**src/rtl/mem_arbiter.sv**
```systemverilog
// Two-to-one memory bus arbiter: fetch vs load/store, one outstanding access.
// Build option ARB_RR_EN selects round-robin; otherwise load/store has fixed priority.
module mem_arbiter #(
  parameter int ADDR_W = 64,
  parameter int DATA_W = 64
) (
  input  logic              clk,
  input  logic              rst,
  input  logic              if_valid,
  input  logic [ADDR_W-1:0] if_addr,
  input  logic [1:0]        if_size,
  output logic              if_ready,
  output logic [1:0]        if_resp,
  output logic [DATA_W-1:0] if_data_read,
  input  logic              mem_valid,
  input  logic [1:0]        mem_req,
  input  logic [ADDR_W-1:0] mem_addr,
  input  logic [DATA_W-1:0] mem_data_write,
  input  logic [1:0]        mem_size,
  output logic              mem_ready,
  output logic [1:0]        mem_resp,
  output logic [DATA_W-1:0] mem_data_read,
  output logic              out_valid,
  output logic [1:0]        out_req,
  output logic [ADDR_W-1:0] out_addr,
  output logic [DATA_W-1:0] out_wdata,
  output logic [1:0]        out_size,
  input  logic              out_ready,
  input  logic [DATA_W-1:0] out_rdata,
  input  logic [1:0]        out_resp
);

  localparam logic [1:0] IDLE = 2'd0;
  localparam logic [1:0] REQ  = 2'd1;
  localparam logic [1:0] RESP = 2'd2;

  logic [1:0] state;
  logic       owner;
  logic       last_grant;
  logic       grant_mem;

`ifdef ARB_RR_EN
  // on contention the side that did not win last time goes first
  always_comb begin
    grant_mem = mem_valid && (!if_valid || !last_grant);
  end
`else
  // load/store is the older instruction, so it always wins
  logic unused_last_grant;
  assign unused_last_grant = last_grant;
  always_comb begin
    grant_mem = mem_valid;
  end
`endif

  always_ff @(posedge clk) begin
    if (!rst) begin
      state         <= IDLE;
      owner         <= 1'b0;
      last_grant    <= 1'b0;
      out_valid     <= 1'b0;
      out_req       <= 2'b00;
      out_addr      <= '0;
      out_wdata     <= '0;
      out_size      <= 2'b00;
      if_ready      <= 1'b0;
      if_resp       <= 2'b00;
      if_data_read  <= '0;
      mem_ready     <= 1'b0;
      mem_resp      <= 2'b00;
      mem_data_read <= '0;
    end else begin
      if_ready  <= 1'b0;
      mem_ready <= 1'b0;
      case (state)
        IDLE: begin
          if (if_valid || mem_valid) begin
            owner      <= grant_mem;
            last_grant <= grant_mem;
            out_valid  <= 1'b1;
            out_req    <= (grant_mem && mem_req == 2'b01) ? 2'b01 : 2'b00;
            out_addr   <= grant_mem ? mem_addr : if_addr;
            out_wdata  <= grant_mem ? mem_data_write : '0;
            out_size   <= grant_mem ? mem_size : if_size;
            state      <= REQ;
          end
        end
        REQ: begin
          if (out_ready) begin
            out_valid <= 1'b0;
            state     <= RESP;
            if (owner) begin
              mem_ready     <= 1'b1;
              mem_resp      <= out_resp;
              mem_data_read <= out_rdata;
            end else begin
              if_ready      <= 1'b1;
              if_resp       <= out_resp;
              if_data_read  <= out_rdata;
            end
          end
        end
        // ready pulse cycle: no grant, so a still-high valid is not re-granted
        RESP: state <= IDLE;
        default: state <= IDLE;
      endcase
    end
  end

endmodule

```
**config.mk**
```make
export PLATFORM = asap7
export DESIGN_NAME = mem_arbiter
export DESIGN_NICKNAME = d
export VERILOG_FILES = /design/src/rtl/mem_arbiter.sv
export SDC_FILE = /design/constraint.sdc
export NUM_CORES = 1
export LEC_CHECK = 0
export ABC_AREA = 0
export BUFFER_PORTS_ARGS = -buffer_cell BUFx2_ASAP7_75t_R
export CAP_MARGIN = 5
export CORE_MARGIN = 2
export CORE_UTILIZATION = 46
export CORNER = BC
export DETAILED_ROUTE_END_ITERATION = 6
export PLACE_DENSITY = 0.75
export RECOVER_POWER = 50
export SYNTH_ARGS = -nofsm -noshare
export SYNTH_HDL_FRONTEND = slang
export SYNTH_SLANG_ARGS = --single-unit
```
**constraint.sdc**
```tcl
# times in ps, capacitances in fF
create_clock -name clk -period 500 [get_ports clk]
set_input_delay 25 -clock clk [delete_from_list [all_inputs] [get_ports clk]]
set_output_delay 25 -clock clk [all_outputs]
set_load 1 [all_outputs]
```
# Word-level counts from Yosys, hierarchy flattened
# Index checks and enable logic that the tools add are counted.
# Widths: inputs -> output; s select.
# totals
out_inout_bits,267
reg_bits,270
elab_cells,40
inputBits,269
# classes
eq_ne,4
n_reduce_logical,10
n_mux,12
n_bitwise,1
# op_table
cell,n
$mux 64,2
$reduce_and 3->1,4
$mux 2,3
$mux 1,5
$eq 2x1->1 const B,2
$ne 2x2->1 const B,2
$pmux 2 s2,1
$reduce_and 2->1,2
$logic_not 2->1,1
$pmux 1 s2,1
$reduce_bool 2->1,1
$logic_and 1x1->1,1
$logic_or 1x1->1,1
$not 1->1,1

# Logic depth before layout (Yosys ltp)
# Gate-level depths: netlist (run 1).
# depth
ltp_word,3
mapped_depth,7
ltp_nobuf,3

# Least setup slack after synthesis (run 1)
# No wires, ideal clock.
# synth_path
path_kind,register to register
startpoint,register state[0]
endpoint,register if_data_read[0]
n_path_buf,3
period_less_slack_ps,178.3
path_stages_with_launch,7
required_time_ps,484.8
setup_time_ps,15.2
setup_slack_ps,321.7
t_arrival_ps,163.1
path_cell_list,DFFHQNx1 BUFx3 INVx1 AND4x1 BUFx2 BUFx2 OA211x2
# synth_between
elab_chain_cells,2
# synth_rtl
item,line,source
from (decl),37,logic [1:0] state;
from (signal assigned),58,state <= IDLE;
from (signal assigned),85,state <= REQ;
from (signal assigned),91,state <= RESP;
$eq 2x1->1,75,case (state)
$reduce_and 3->1 (no source line),-,
to (signal assigned),99,if_data_read <= out_rdata;
to (decl),14,"output logic [DATA_W-1:0] if_data_read,"
# No other way between the ends.
# A chain may end at the register's enable or synchronous reset.

# Worst setup path in the final report (run 1)
# layout_path
startpoint,register state[0]
endpoint,register out_addr[45]
# layout_between
elab_chain_cells,2
# layout_rtl
item,line,source
$logic_not 2->1,75,
$reduce_and 2->1 (no source line),-,
to (signal assigned),82,out_addr <= grant_mem ? mem_addr : if_addr;
to (decl),25,"output logic [ADDR_W-1:0] out_addr,"
# No other way between the ends.

==> results of run 1 <==
path summary, 6_finish.rpt:
check                              startpoint               end  slack [ps]  cells after the start
worst min register to register  out_wdata[14]     out_wdata[14]          48                      2
worst min-delay path            out_rdata[44]  if_data_read[44]           5                      4
worst max-delay path                 state[0]      out_addr[45]         107                      6
worst max register to register       state[0]      out_addr[45]         107                      6
logic make-up after synthesis:
kind of cell	Yosys count
buffers and inverters	548
other	1
AO/OA/AOI/OAI	336
flip-flops	269
AND/OR/NAND/NOR	272
worst max-delay path: stages (launching register included):
cell	delay [ps]
DFFHQNx1	103
OA211x2	66
BUFx6f	22
OA211x2	73
BUFx2	16
AOI211x1	9
BUFx2	20
power by group through the flow:
| stage | sequential [mW] | combinational, mW | clock, mW |
|---|---|---|---|
| final | 0.933 | 0.544 | 0.667 |
| after global routing | 0.935 | 0.561 | 0.693 |
| after CTS | 0.930 | 0.491 | 0.666 |
| after detailed placement | 0.954 | 0.400 | 0 |
| after global placement | 0.952 | 0.398 | 0 |
| after floorplan | 0.947 | 0.274 | 0 |
timing repair:
action | in CTS | in global routing
resized for setup | 0 | 0
setup buffers | 0 | 0
hold endpoints to repair | 265 | 150
hold buffers | 407 | 143
state kept, by name (all words and copies together) (netlist names):
name           flops
owner              1
mem_resp           2
out_req            1
state              2
out_size           2
if_resp            2
mem_data_read     64
out_valid          1
if_data_read      64
out_wdata         64
mem_ready          1
out_addr          64
if_ready           1
through the flow:
stage,worst slack [ps],area (um^2)
floorplan,322,180
global placement,217,214
detailed placement,214,214
CTS,197,251
global route,100,262
finish,107,262
cell type report:
type | count | area, um^2 | share of cell area
clock inverters | 3 | 0.219 | 0.000836
clock buffers | 48 | 7.32 | 0.0280
tie cells | 1 | 0.0437 | 0.000167
repair buffers | 1099 | 80.8 | 0.309
inverters | 402 | 17.6 | 0.0674
well taps | 144 | 4.20 | 0.0161
multi-input cells | 608 | 72.8 | 0.279
flip-flops and latches | 269 | 78.4 | 0.300
Yosys cell counts, drive strengths merged:
library cell	n
INV	402
DFFHQN	269
OA211	199
BUF	146
OR5	132
AND2	67
AOI211	66
NAND2	66
OAI22	64
AND4	3
AOI21	2
OA21	2
AND3	1
AO21	1
NAND3	1
OA31	1
OAI21	1
OR2	1
OR3	1
TIELO	1
routing by layer:
| metal | vias up | track usage | wire, um | share of wire |
|---|---|---|---|---|
| M6 | 0 | 0 | 0 | 0 |
| M1 | 6789 | - | - | - |
| M5 | 6 | 0.0461 | 449 | 0.065 |
| M2 | 9351 | 0.250 | 2000 | 0.29 |
| M4 | 415 | 0.0907 | 1320 | 0.19 |
| M3 | 2084 | 0.247 | 3180 | 0.46 |
| M7 | - | 0 | 0 | 0 |
==> impl_metrics.toml, run 1 <==
[critical_path]
worst-endpoint-required_ps = 561
kind_of_critical_path = "reg -> reg"
critPathArrivalTime_ps = 454
crit_path_end_kind = "register"
cp_max_fo = 94
crit_path_start_kind = "register"

[timing]
timing.final.hold_violations = 0
max_slew.worst_pin.slew_ps = 251
setup_violations = 0
grt_setup_unrepaired = "false"
max-slew-margin-rel = 0.216
fin_skew_ps = 5.31
drv_slew = 0
timing.fmax_mhz = 2550
hold-worst-slack_ps = 4.98
min_period_ps = 393
post-route-period-util = 0.786
setup_tns_ps = 0

[synthesis]
synth_top_cells_by_area = "DFFHQNx1 44%, OA211x2 13%, INVx1 9.8%, OR5x1 8.6%, AOI211x1 6.4%"
count_of_unique_library_cells_instantiated_by_yosys = 24
synth_sequential_area_ratio = 0.436
postSynthAreaPerCell_um2 = 0.126
yosys_register_bits = 269
synth_compound_gate_area_share = 0.250
post_synth_inst_count = 1426
post-synth-top-area-fraction = 0.436
combinational_family_with_the_most_area_after_synthesis = "compound AO/OA/AOI/OAI gates"
synth.yosys.warnings = 1
netlist.top_cell.by_area = "DFFHQNx1"
syn-cell-area_um2 = 180
yosys.area_share.xor_xnor = 0
yosys.area_share.simple = 0.154
synthesis.nets = 1695
synth-adder-area-share = 0

[clock_tree]
cts_buffers = 34
cts_root_buffer = "BUFx4"
cts.htree.levels = 2
max-clock-path-buffers = 3
tritoncts = "built"
worstSkewPairLatency_ps = 71
clkSinkCount = 269
clkTransAtPathRegs_ps = 12

[pwr]
static-leakage-power_nw = 152
sequentialPowerShare = 0.435
power-per-cell-area_mw_per_mm2 = 8200
ir_drop_v = 0.00324
comb_power_share = 0.254
p_sw_mw = 0.593
switching_share = 0.276
proportion_of_power_drawn_by_the_clock_network = 0.311
total_power_mw = 2.14
internal-power_mw = 1.55

[cells_and_area]
layout_commonest_cell = "BUFx2"
areaGrowthSynthToFinish_pct = 45.3
post_route_cells_drive_above_1_share = 0.586
diodes = 0
mostFrequentLayoutCells = "1091 x BUFx2, 399 x INVx1, 269 x DFFHQNx1, 199 x OA211x2, 132 x OR5x1"
layout.nets = 2684
fin_cells = 2574
postLayoutCoreUtil = 0.683
n_fill_cell = 1530

[global_route]
grt_pass1_wl_mm = 9.26
number_of_global_route_vias_before_repair = 16031
grt_usage = 0.128
grt_max_degree = 102
grt_remaining_overflow = 0

[die]
floorplan.core_area_um2 = 383
die-area_um2 = 565
dieWidth_um = 23.8
io_pins = 536
initial_core_util = 0.470
die_y_um = 23.8
placement_rows = 72

[drt]
routed_wire_length_per_instance_um = 2.70
via_density = 7.24
routed_wl_mm = 6.95
dr_total_vias = 18645
detail_route.iter0.violations = 604
ant_nets = 0
detail_route.first_pass.iterations = 4
drcViolationCount = 0

[placed_design]
post-dp-hpwl_mm = 4.03
gp_routability_congestion = 0.576
placed_cells = 1973
port_buffers = 534

[min_path]
holdCritPathClass = "in -> reg"

[job]
drv_cap = 0

[status]
outcome = "finished clean"
(Power assumes the default switching activity.)
==> inputs of run 2 (changes only) <==
--- a/config.mk
+++ b/config.mk
@@ -5,14 +5,14 @@
 export SDC_FILE = /design/constraint.sdc
 export NUM_CORES = 1
 export LEC_CHECK = 0
-export ABC_AREA = 0
+export ABC_AREA = 1
 export BUFFER_PORTS_ARGS = -buffer_cell BUFx2_ASAP7_75t_R
 export CAP_MARGIN = 5
 export CORE_MARGIN = 2
 export CORE_UTILIZATION = 46
 export CORNER = BC
 export DETAILED_ROUTE_END_ITERATION = 6
-export PLACE_DENSITY = 0.75
+export PLACE_DENSITY = 0.74
 export RECOVER_POWER = 50
 export SYNTH_ARGS = -nofsm -noshare
 export SYNTH_HDL_FRONTEND = slang
==> constraint.sdc (replaced) <==
# times in ps, capacitances in fF
create_clock -name clk -period 370 [get_ports clk]
set_input_delay 18.5 -clock clk [delete_from_list [all_inputs] [get_ports clk]]
set_output_delay 18.5 -clock clk [all_outputs]
set_load 1 [all_outputs]
==> run 2 against run 1 <==
Net effect: critical path depth fell by 1; sequential power rose by 30%; area after synthesis up 6.2%; sequential share of layout area fell by 4.3 points; final cell count up 21%; register-to-register slack got worse by 44 ps; first-iteration DRC count shrank 55%; via count is 7.6% higher; synthesized cell count grew 7.2%; the flow now finishes with violations (negative hold slack, max-slew violations); non-clock buffer count up 416; maximum frequency increased by 28%; core utilization is 7.1 points higher.
==> impl_metrics.toml, run 2 <==
[clock_tree]
clkSinkCount = 269
cts_buffers = 31
max-clock-path-buffers = 3
cts_root_buffer = "BUFx4"
worstSkewPairLatency_ps = 76
clkTransAtPathRegs_ps = 13
cts.htree.levels = 1
tritoncts = "built"

[critical_path]
rr_startpoint = "state[1]"
cp_max_fo = 70
crit_path_end_kind = "register"
worst-endpoint-required_ps = 438
crit_path_start_kind = "register"
reg2reg_to = "mem_data_read[59]"
kind_of_critical_path = "reg -> reg"
regToRegSetupSlack_ps = 63
reg2reg_depth = 5
critPathArrivalTime_ps = 375
timing.critical_path.from = "state[1]"

[pwr]
sequentialPowerShare = 0.415
switching_share = 0.295
p_sw_mw = 0.862
proportion_of_power_drawn_by_the_clock_network = 0.298
comb_power_share = 0.288
internal-power_mw = 2.06
static-leakage-power_nw = 193
total_power_mw = 2.93
ir_drop_v = 0.00376
power-per-cell-area_mw_per_mm2 = 9570

[drt]
ant_nets = 0
detail_route.iter0.violations = 271
wl_m4_mm = 1.08
routed_wire_length_per_instance_um = 2.35
via_density = 6.42
drcViolationCount = 0
dr_total_vias = 20064
m2Wirelength_mm = 2.13
detail_route.first_pass.iterations = 4
m3_length_mm = 3.57
routed_wl_mm = 7.34

[synthesis]
synthesis.nets = 1798
post_synth_most_frequent_cells = "330 x AOI21x1, 270 x INVx1, 269 x DFFHQNx1"
post-synth-top-count-cell = "AOI21x1"
syn-cell-area_um2 = 191
synth_async_sr_flop_share = 0
synth.yosys.warnings = 1
yosys_register_bits = 269
netlist.top_cell.by_area = "DFFHQNx1"
count_of_unique_library_cells_instantiated_by_yosys = 17
post-synth-top-area-fraction = 0.411
synth_sequential_area_ratio = 0.411
postSynthAreaPerCell_um2 = 0.125
post_synth_inst_count = 1529
dominantRegCellSynth = "DFFHQNx1"
synth_top_cells_by_area = "DFFHQNx1 41%, AOI21x1 20%, OAI21x1 12%, NAND2x1 12%, INVx1 6.2%"

[die]
initial_core_util = 0.471
floorplan.core_area_um2 = 406
io_pins = 536
dieWidth_um = 24.4
placement_rows = 74
die_y_um = 24.4
die-area_um2 = 594

[min_path]
holdCritPathClass = "in -> reg"
worstHoldStart = "mem_addr[3]"
worstHoldPathCells = 6
min_to = "out_addr[3]"

[timing]
hold-worst-slack_ps = -11.1
drv_slew = 74
grt_setup_unrepaired = "false"
max_slew.worst_pin.slew_ps = 363
timing.final.hold_violations = 56
timing.fmax_mhz = 3260
fin_skew_ps = 5.06
setup_tns_ps = 0
post-route-period-util = 0.830
setup_violations = 0
max-slew-margin-rel = -0.135
min_period_ps = 307

[global_route]
grt_pass1_wl_mm = 8.91
grt_max_degree = 71
grt_usage = 0.118
grt_remaining_overflow = 0
number_of_global_route_vias_before_repair = 15903

[placed_design]
post-dp-hpwl_mm = 4.25
port_buffers = 534
gp_routability_congestion = 0.591

[cells_and_area]
post_route_cells_drive_above_1_share = 0.553
layout_commonest_cell = "BUFx2"
diodes = 0
layout.nets = 3231
n_fill_cell = 1506
mostFrequentLayoutCells = "1509 x BUFx2, 330 x AOI21x1, 268 x INVx1, 268 x DFFHQNx1, 263 x NAND2x1"
areaGrowthSynthToFinish_pct = 60.1

[status]
violations = "negative hold slack, max-slew violations"
outcome = "finished with violations"

[job]
drv_cap = 0
## run 2: power by group through the flow
stage	combinational, mW	sequential, mW	clock (mW)
after floorplan	0.392	1.24	0
after global placement	0.577	1.24	0
after detailed placement	0.581	1.24	0
after CTS	0.704	1.21	0.863
after global routing	0.873	1.22	0.904
final	0.842	1.21	0.871
## run 2: through the flow
step | setup slack (ps) | std cells | utilization | cell area (um^2) | hold WS (ps)
final | 62.9 | 3127 | 0.754 | 306 | -11.1
after global routing | 63.8 | 3127 | 0.754 | 306 | -17.2
after CTS | 112 | 2605 | 0.660 | 268 | -44.8
after detailed placement | 117 | 2119 | 0.564 | 229 | 36.3
after global placement | 122 | 2119 | 0.564 | 229 | 35.9
after floorplan | 195 | 1529 | - | 191 | 22.9
## run 2: worst max-delay path by stage
| stage | end | slack (ps) | cells after the start |
|---|---|---|---|
| 2_1_floorplan | out_wdata[14] | 195 | 7 |
| 3_3_place_gp | out_wdata[62] | 122 | 7 |
| 3_5_place_dp | out_wdata[59] | 117 | 7 |
| 4_1_cts | out_wdata[55] | 112 | 7 |
| 5_1_grt | mem_data_read[59] | 64 | 5 |
| 6_report | mem_data_read[59] | 63 | 5 |
## run 2: repair_timing
action | CTS | global route
gates resized for setup | 0 | 0
hold buffers | 436 | 522
setup buffers | 0 | 0
endpoints found under the hold margin | 265 | 212
## run 2: critical path: stages, from the launching register on
cell      delay [ps]
DFFHQNx1          49
NAND3x2           26
BUFx2             96
OAI21x1           24
AOI21x1           13
BUFx2             20
## run 2: layout make-up
cell class	count	area [um^2]	share of cell area
repair buffers	1515	112	0.365
multi-input cells	871	92.1	0.301
flip-flops and latches	269	78.5	0.257
inverters	273	12.1	0.0396
clock buffers	50	7.12	0.0233
well taps	148	4.32	0.0141
tie cells	1	0.0437	0.000143
## run 2: layer usage
| metal | vias to the layer above | GRT usage |
|---|---|---|
| M7 | - | 0 |
| M1 | 7610 | - |
| M4 | 402 | 0.0721 |
| M2 | 10394 | 0.225 |
| M5 | 2 | 0.0569 |
| M3 | 1656 | 0.228 |
| M6 | 0 | 0 |
## run 2: logic make-up (layout without fill, tap and decap cells)
group,count (synthesis),count (layout),share of synthesized area
AOI/OAI and AO/OA,530,530,0.323
buffers and inverters,388,1838,0.108
DFF,269,269,0.411
other,1,1,0.000229
and+or+nand+nor,341,341,0.158
==> inputs of run 3 (changes only) <==
--- a/config.mk
+++ b/config.mk
@@ -5,14 +5,14 @@
 export SDC_FILE = /design/constraint.sdc
 export NUM_CORES = 1
 export LEC_CHECK = 0
-export ABC_AREA = 1
+export ABC_AREA = 0
 export BUFFER_PORTS_ARGS = -buffer_cell BUFx2_ASAP7_75t_R
 export CAP_MARGIN = 5
 export CORE_MARGIN = 2
 export CORE_UTILIZATION = 46
 export CORNER = BC
 export DETAILED_ROUTE_END_ITERATION = 6
-export PLACE_DENSITY = 0.74
+export PLACE_DENSITY = 0.78
 export RECOVER_POWER = 50
 export SYNTH_ARGS = -nofsm -noshare
 export SYNTH_HDL_FRONTEND = slang
==> constraint.sdc (replaced) <==
# times in ps, capacitances in fF
create_clock -name clk -period 250 [get_ports clk]
set_input_delay 12.5 -clock clk [delete_from_list [all_inputs] [get_ports clk]]
set_output_delay 12.5 -clock clk [all_outputs]
set_load 1 [all_outputs]
==> run 3 against run 2 <==
Net effect: the flow now finishes without violations; critical path depth shrank 1; maximum frequency grew 27%; register-to-register slack lost 55 ps; count of clock-buffer cells in the layout grew 3; routed wire length grew 12%; clock power grew 60%; sequential share of layout area grew 1.5 points; non-clock buffer count shrank 58; final area shrank 5.6%; critical endpoint is now mem_data_read[28]; largest cell class unchanged.
==> impl_metrics.toml, run 3 (synthesized netlist as in run 1, its figures left out) <==
[clock_tree]
tritoncts = "built"
clkTransAtPathRegs_ps = 13
cts.repair.resized = 0
max-clock-path-buffers = 3
cts_buffers = 34
worstSkewPairLatency_ps = 71
clkSinkCount = 269
cts_root_buffer = "BUFx4"
cts.htree.levels = 2

[timing]
drv_slew = 0
timing.final.hold_violations = 0
grt_setup_unrepaired = "false"
min_period_ps = 242
setup_tns_ps = 0
post-route-period-util = 0.967
timing.fmax_mhz = 4140
max-slew-margin-rel = 0.343
setup_violations = 0
max_slew.worst_pin.slew_ps = 210
hold-worst-slack_ps = 4.84
fin_skew_ps = 4.37

[cells_and_area]
post_route_cells_drive_above_1_share = 0.640
layout.nets = 3042
register_area_um2 = 78.5
areaGrowthSynthToFinish_pct = 60.4
mostFrequentLayoutCells = "1436 x BUFx2, 399 x INVx1, 268 x DFFHQNx1, 199 x OA211x2, 132 x OR5x1"
n_fill_cell = 1216
diodes = 0
postLayoutCoreUtil = 0.753
final_cell_area_um2 = 289
multi_input_area_um2 = 72.8
layout_commonest_cell = "BUFx2"

[pwr]
ir_drop_v = 0.00530
static-leakage-power_nw = 173
total_power_mw = 4.51
power-per-cell-area_mw_per_mm2 = 15600

[critical_path]
path_cells = "BUFx6f, OR5x1, BUFx2, OA211x2"
cp_max_fo = 132
timing.critical_path.buf_inv = 2
critPathSlowestCell = "DFFHQNx2"
path_delay_family = "flip-flops"
crit_path_max_incr_delay_ps = 55
crit_path_start_kind = "register"
crit_path_end_kind = "register"
kind_of_critical_path = "reg -> reg"
critPathArrivalTime_ps = 310
worst-endpoint-required_ps = 319

[drt]
routed_wire_length_per_instance_um = 2.80
ant_nets = 0
drcViolationCount = 0
dr_total_vias = 21477
detail_route.first_pass.iterations = 4
via_density = 7.31
routed_wl_mm = 8.22
detail_route.iter0.violations = 670

[die]
die_y_um = 23.8
initial_core_util = 0.470
floorplan.core_area_um2 = 383
placement_rows = 72
dieWidth_um = 23.8
io_pins = 536
die-area_um2 = 565

[placed_design]
post-dp-hpwl_mm = 4.12
gp_routability_congestion = 0.599
port_buffers = 534
dpl-instance-area_um2 = 215

[global_route]
grt_usage = 0.132
grt_max_degree = 133
number_of_global_route_vias_before_repair = 16347
grt_pass1_wl_mm = 9.51
grt_remaining_overflow = 0

[job]
drv_cap = 0

[min_path]
holdCritPathClass = "in -> reg"

[status]
outcome = "finished clean"
## run 3: cell count changes in the layout (fill, tap and decap cells not counted), sizes merged, moves of 3 or more
| cell | change |
|---|---|
| NOR2 | -7 |
| OAI22 | +64 |
| NAND2 | -197 |
| AOI211 | +66 |
| AND4 | +3 |
| INV | +133 |
| OA211 | +199 |
| AOI21 | -328 |
| OAI21 | -197 |
| OR5 | +132 |
| BUF | -55 |
## run 3: power breakdown
part	switching (mW)	leakage [nW]	internal, mW
clock network	0.633	6.63	0.761
logic	0.586	122	0.663
registers	0.0744	43.9	1.79
total	1.29	173	3.21
## run 3: what timing repair did
action,CTS,global route
hold buffers,411,483
hold endpoints to repair,267,203
setup buffers,0,0
## run 3: layout make-up
class / instances / share of cell area
timing repair buffer: 1457 / 0.372
sequential: 269 / 0.272
multi-input combinational: 608 / 0.252
inverter: 402 / 0.0611
clock buffer: 53 / 0.0267
tap: 144 / 0.0145
clock inverter: 4 / 0.00111
tie: 1 / 0.000152
## run 3: path summary, 6_finish.rpt
path	startpoint	to	slack (ps)	cells past startpoint
hold / removal	out_rdata[33]	mem_data_read[33]	5	5
hold reg to reg	if_data_read[31]	if_data_read[31]	52	2
setup / recovery	state[0]	mem_data_read[28]	8	4
setup reg to reg	state[0]	mem_data_read[28]	8	4
## run 3: layer usage
| metal | vias up | GRT usage | wire length (um) |
|---|---|---|---|
| M6 | 2 | 0 | 1 |
| M7 | - | 0 | 4 |
| M4 | 490 | 0.0823 | 1560 |
| M2 | 10738 | 0.263 | 2260 |
| M3 | 2727 | 0.254 | 3810 |
| M5 | 8 | 0.0541 | 572 |
| M1 | 7512 | - | - |
## run 3: stage by stage
step	worst slack [ps]	std cells
after floorplan	71.7	1426
after detailed placement	48.4	1987
after CTS	22.4	2455
after global placement	48.9	1987
final	8.30	2938
after global routing	6.08	2938
## run 3: worst min-delay path: cells and delay by family
family	cells	cell delay, ps
compound gates	1	16
buf+inv	3	34
simple gates	1	14
